## src/rtl/axis_sat_counter.sv

```systemverilog
// Up-counter that sticks at all ones; a clear restarts it, counting the
// increment of the same cycle.
module axis_sat_counter #(
    parameter int WIDTH = 32
) (
    input  logic             clk,
    input  logic             rst_n,
    input  logic             inc_i,
    input  logic             clr_i,
    output logic [WIDTH-1:0] value_o
);

    logic [WIDTH-1:0] value_q, value_d;

    // NOTE: the next state defaults to the current value before any branch so
    // this always_comb can never infer a latch.
    always_comb begin
        value_d = value_q;
        if (clr_i) begin
            value_d = inc_i ? WIDTH'(1) : '0;
        end else if (inc_i && (value_q != '1)) begin
            value_d = value_q + WIDTH'(1);
        end
    end

    // NOTE: registers use non-blocking assignments so every flop samples the
    // values that were present before the edge.
    always_ff @(posedge clk or negedge rst_n) begin
        if (!rst_n) begin
            value_q <= '0;
        end else begin
            value_q <= value_d;
        end
    end

    assign value_o = value_q;

endmodule

```

## config.mk

```make
export PLATFORM = ihp-sg13g2
export DESIGN_NAME = axis_sat_counter
export DESIGN_NICKNAME = d
export VERILOG_FILES = /design/src/rtl/axis_sat_counter.sv
export SDC_FILE = /design/constraint.sdc
export NUM_CORES = 1
export LEC_CHECK = 0
export BUFFER_PORTS_ARGS = -buffer_cell sg13g2_buf_2
export CORE_MARGIN = 20
export CORE_UTILIZATION = 59
export CTS_CLUSTER_DIAMETER = 40
export DETAILED_ROUTE_END_ITERATION = 16
export GPL_ROUTABILITY_DRIVEN = 0
export GPL_TIMING_DRIVEN = 0
export PLACE_DENSITY_LB_ADDON = 0.15
export SLEW_MARGIN = 20
export SYNTH_ARGS = -nofsm -noshare
export SYNTH_HDL_FRONTEND = slang
export SYNTH_SLANG_ARGS = --single-unit
```

## constraint.sdc

```tcl
create_clock -name clk -period 3.7 [get_ports clk]
set_clock_uncertainty 0.1 [all_clocks]
set_input_delay 0.555 -clock clk [delete_from_list [all_inputs] [get_ports clk]]
set_output_delay 0.555 -clock clk [all_outputs]
set_load 0.02 [all_outputs]
```

==> flow_summary.yaml <==
placement:
  hpwl_um: 4809
  portBuffers: 35
  dp_slack_ps: 1654
  dp_cells: 231
clock_tree:
  cts_resized: 0
  cts_setup_buffers: 0
  cts_hold_buf: 0
  clock_path_buffers: 2
  cts_inserted_buffers: 9
  cts.sinks: 32
  cts_tree: "done"
  clk_pin_slew_ps: 40
  htreeDepth: 3
  clk_latency_ps: 220
  root_buffer: "buf_4"
cells_and_area:
  area_growth_pct: 16.56
  fin_util: 0.7378
  num_antenna_cells: 0
  drive_gt1_frac: 0.2250
  final_cell_count_no_fill: 240
  layout.nets: 246
  largest_register_ffs: 32
yosys:
  synth-warning-count: 1
  synth_top_area_share: 0.5056
  ys_seq_area_frac: 0.5056
  synth_largest_area_cell: "dfrbpq_1"
  syn_nets: 191
  synth_flop_cell: "dfrbpq_1"
  synth_cells: 187
  synth.distinct_cells: 28
  synthTopCellsByArea: "dfrbpq_1 (51%), a21oi_1 (5.9%), nor2_1 (4.7%)"
  avgSynthCellArea_um2: 16.58
  syn_area_um2: 3101
  ys_ff_latch: 32
route:
  drtPass1Iterations: 4
  drtIter0Drc: 107
  post_drt_wl_per_cell_um: 26.22
  wl_um: 6292
  drc_errors: 0
  postRouteAntennaNets: 0
  via_per_inst: 6.758
  vias: 1622
outcome:
  outcome: "finished, final reports clean"
grt:
  grt_overflow: 0
  antenna_found_initial: 0
  grt_start_max_net_pins: 9
  grt_pass1_wl_um: 9943
  grt_pass1_vias: 1564
  grt_util_all_layers: 0.07260
min_path:
  min_to: "value_o[16]$_DFFE_PN0P_"
  hp-start: "value_o[16]$_DFFE_PN0P_"
  hold_depth: 2
  hold_class: "reg2reg"
timing:
  worst_slack_ps: 1857
  post-route-min-period_ps: 1843
  final-setup-viol-count: 0
  max-slew-margin-rel: 0.8632
  tightest_slew_ps: 343.1
  finalMaxSlewViolations: 0
  timing.final.crit_share: 0.4982
  tns_ps: 0
  hold_viol: 0
  drv_fanout: 0
  timing.fmax_mhz: 542.5
  rsz0062_at_grt: "false"
pwr:
  ir_drop_uv: 1833
  power_density_nw_per_um2: 181.6
  leakagePower_nw: 97.79
critical_path:
  r2r_cells: 7
  worst_ep_arrival_time_ps: 1840
  worstSetupStartpointType: "input pin"
  r2r-end: "value_o[14]$_DFFE_PN0P_"
  reg2reg_slack_ps: 1910
  worst-setup-path-type: "in2reg"
  end_kind: "register"
  required_ps: 3690
  crit_fanout: 8
  crit-reg2reg-launch: "value_o[6]$_DFFE_PN0P_"
die:
  core_um2: 4899
  taps: 0
  num_rows: 18
  ioPinCount: 36
  die-area_um2: 12660
  chipHeight_um: 112.5
  die_w_um: 112.5
  start_util: 0.6330
run:
  drv_cap: 0
==> worst max path at each step <==
| stage | start | endpoint | slack (ps) | cells past startpoint |
|---|---|---|---|---|
| 2_1_floorplan | inc_i | value_o[21]$_DFFE_PN0P_ | 2070 | 6 |
| 3_3_place_gp | inc_i | value_o[15]$_DFFE_PN0P_ | 1860 | 7 |
| 3_5_place_dp | inc_i | value_o[15]$_DFFE_PN0P_ | 1650 | 8 |
| 4_1_cts | inc_i | value_o[15]$_DFFE_PN0P_ | 1870 | 8 |
| 5_1_grt | inc_i | value_o[15]$_DFFE_PN0P_ | 1720 | 8 |
| 6_report | inc_i | value_o[14]$_DFFE_PN0P_ | 1860 | 8 |
==> Yosys cell counts, types with 2 or more instances <==
cell and n:
nand3_1 11, dfrbpq_1 32, nor3_1 6, inv_1 9, o21ai_1 13, xnor2_1 8
nor2_1 20, and4_2 2, xor2_1 4, buf_1 4, nor4_1 4, or3_1 7
a21oi_1 20, nor4_2 2, nand4_1 12, and3_1 3, nand2_1 11, buf_4 2
and2_1 5, nor2b_1 3, nand3b_1 2
==> per-layer routing <==
metal | share of wire | vias to the layer above | wire [um] | GRT usage
Metal1 | - | 795 | - | -
Metal2 | 0.53 | 743 | 3332 | 0.2012
Metal3 | 0.41 | 82 | 2590 | 0.1004
Metal4 | 0.058 | 2 | 366 | 0.002708
Metal5 | 0.00064 | - | 4 | 0
==> stage by stage <==
stage / instance area [um^2] / hold slack [ps] / total power, mW
floorplan: 3101 / 250.6 / 0.4836
global placement: 3418 / 207.1 / 0.4927
detailed placement: 3484 / 220.4 / 0.4954
CTS: 3614 / 229.6 / 0.6598
global route: 3614 / 243.4 / 0.6738
finish: 3614 / 226.3 / 0.6565
==> critical path, stage by stage <==
cell	delay [ps]
buf_2	80
nand3_1	160
nor3_2	320
o21ai_1	210
buf_4	130
buf_1	150
or3_1	160
a21oi_1	70
==> area by class of cell <==
type / instances / area, um^2
flip-flops and latches: 32 / 1568
multi-input cells: 139 / 1417
plain buffers: 7 / 67.13
clock buffers: 9 / 130.6
fillers: 230 / 1285
repair buffers: 44 / 382.8
inverters: 9 / 48.99
==> cells in the final DEF (no fill, tap or decap), types with 2 or more instances in the layout <==
cell type   n
buf_2      36
dfrbpq_1   32
nor2_1     20
a21oi_1    20
buf_1      13
o21ai_1    13
nand4_1    12
nand2_1    11
nand3_1    11
buf_4      11
inv_1       9
xnor2_1     8
or3_1       7
nor3_1      6
and2_1      5
nor4_1      4
xor2_1      4
and3_1      3
nor2b_1     3
nand3b_1    2
nor4_2      2
and4_2      2
==> report_power, final <==
group          switching, mW  total, mW  internal, mW
Sequential           0.00188      0.472         0.470
Combinational         0.0131     0.0187       0.00555
Clock                 0.0774      0.166        0.0887
==> cell families after synthesis <==
family	count (synthesis)	share of synthesized area
AND/OR/NAND/NOR	92	0.2937
AO/OA/AOI/OAI	34	0.1012
flip-flops	32	0.5056
buffers and inverters	16	0.03745
XOR/XNOR	12	0.05617
multiplexers	1	0.005851
Note: power is estimated with default switching activity, not from simulation.
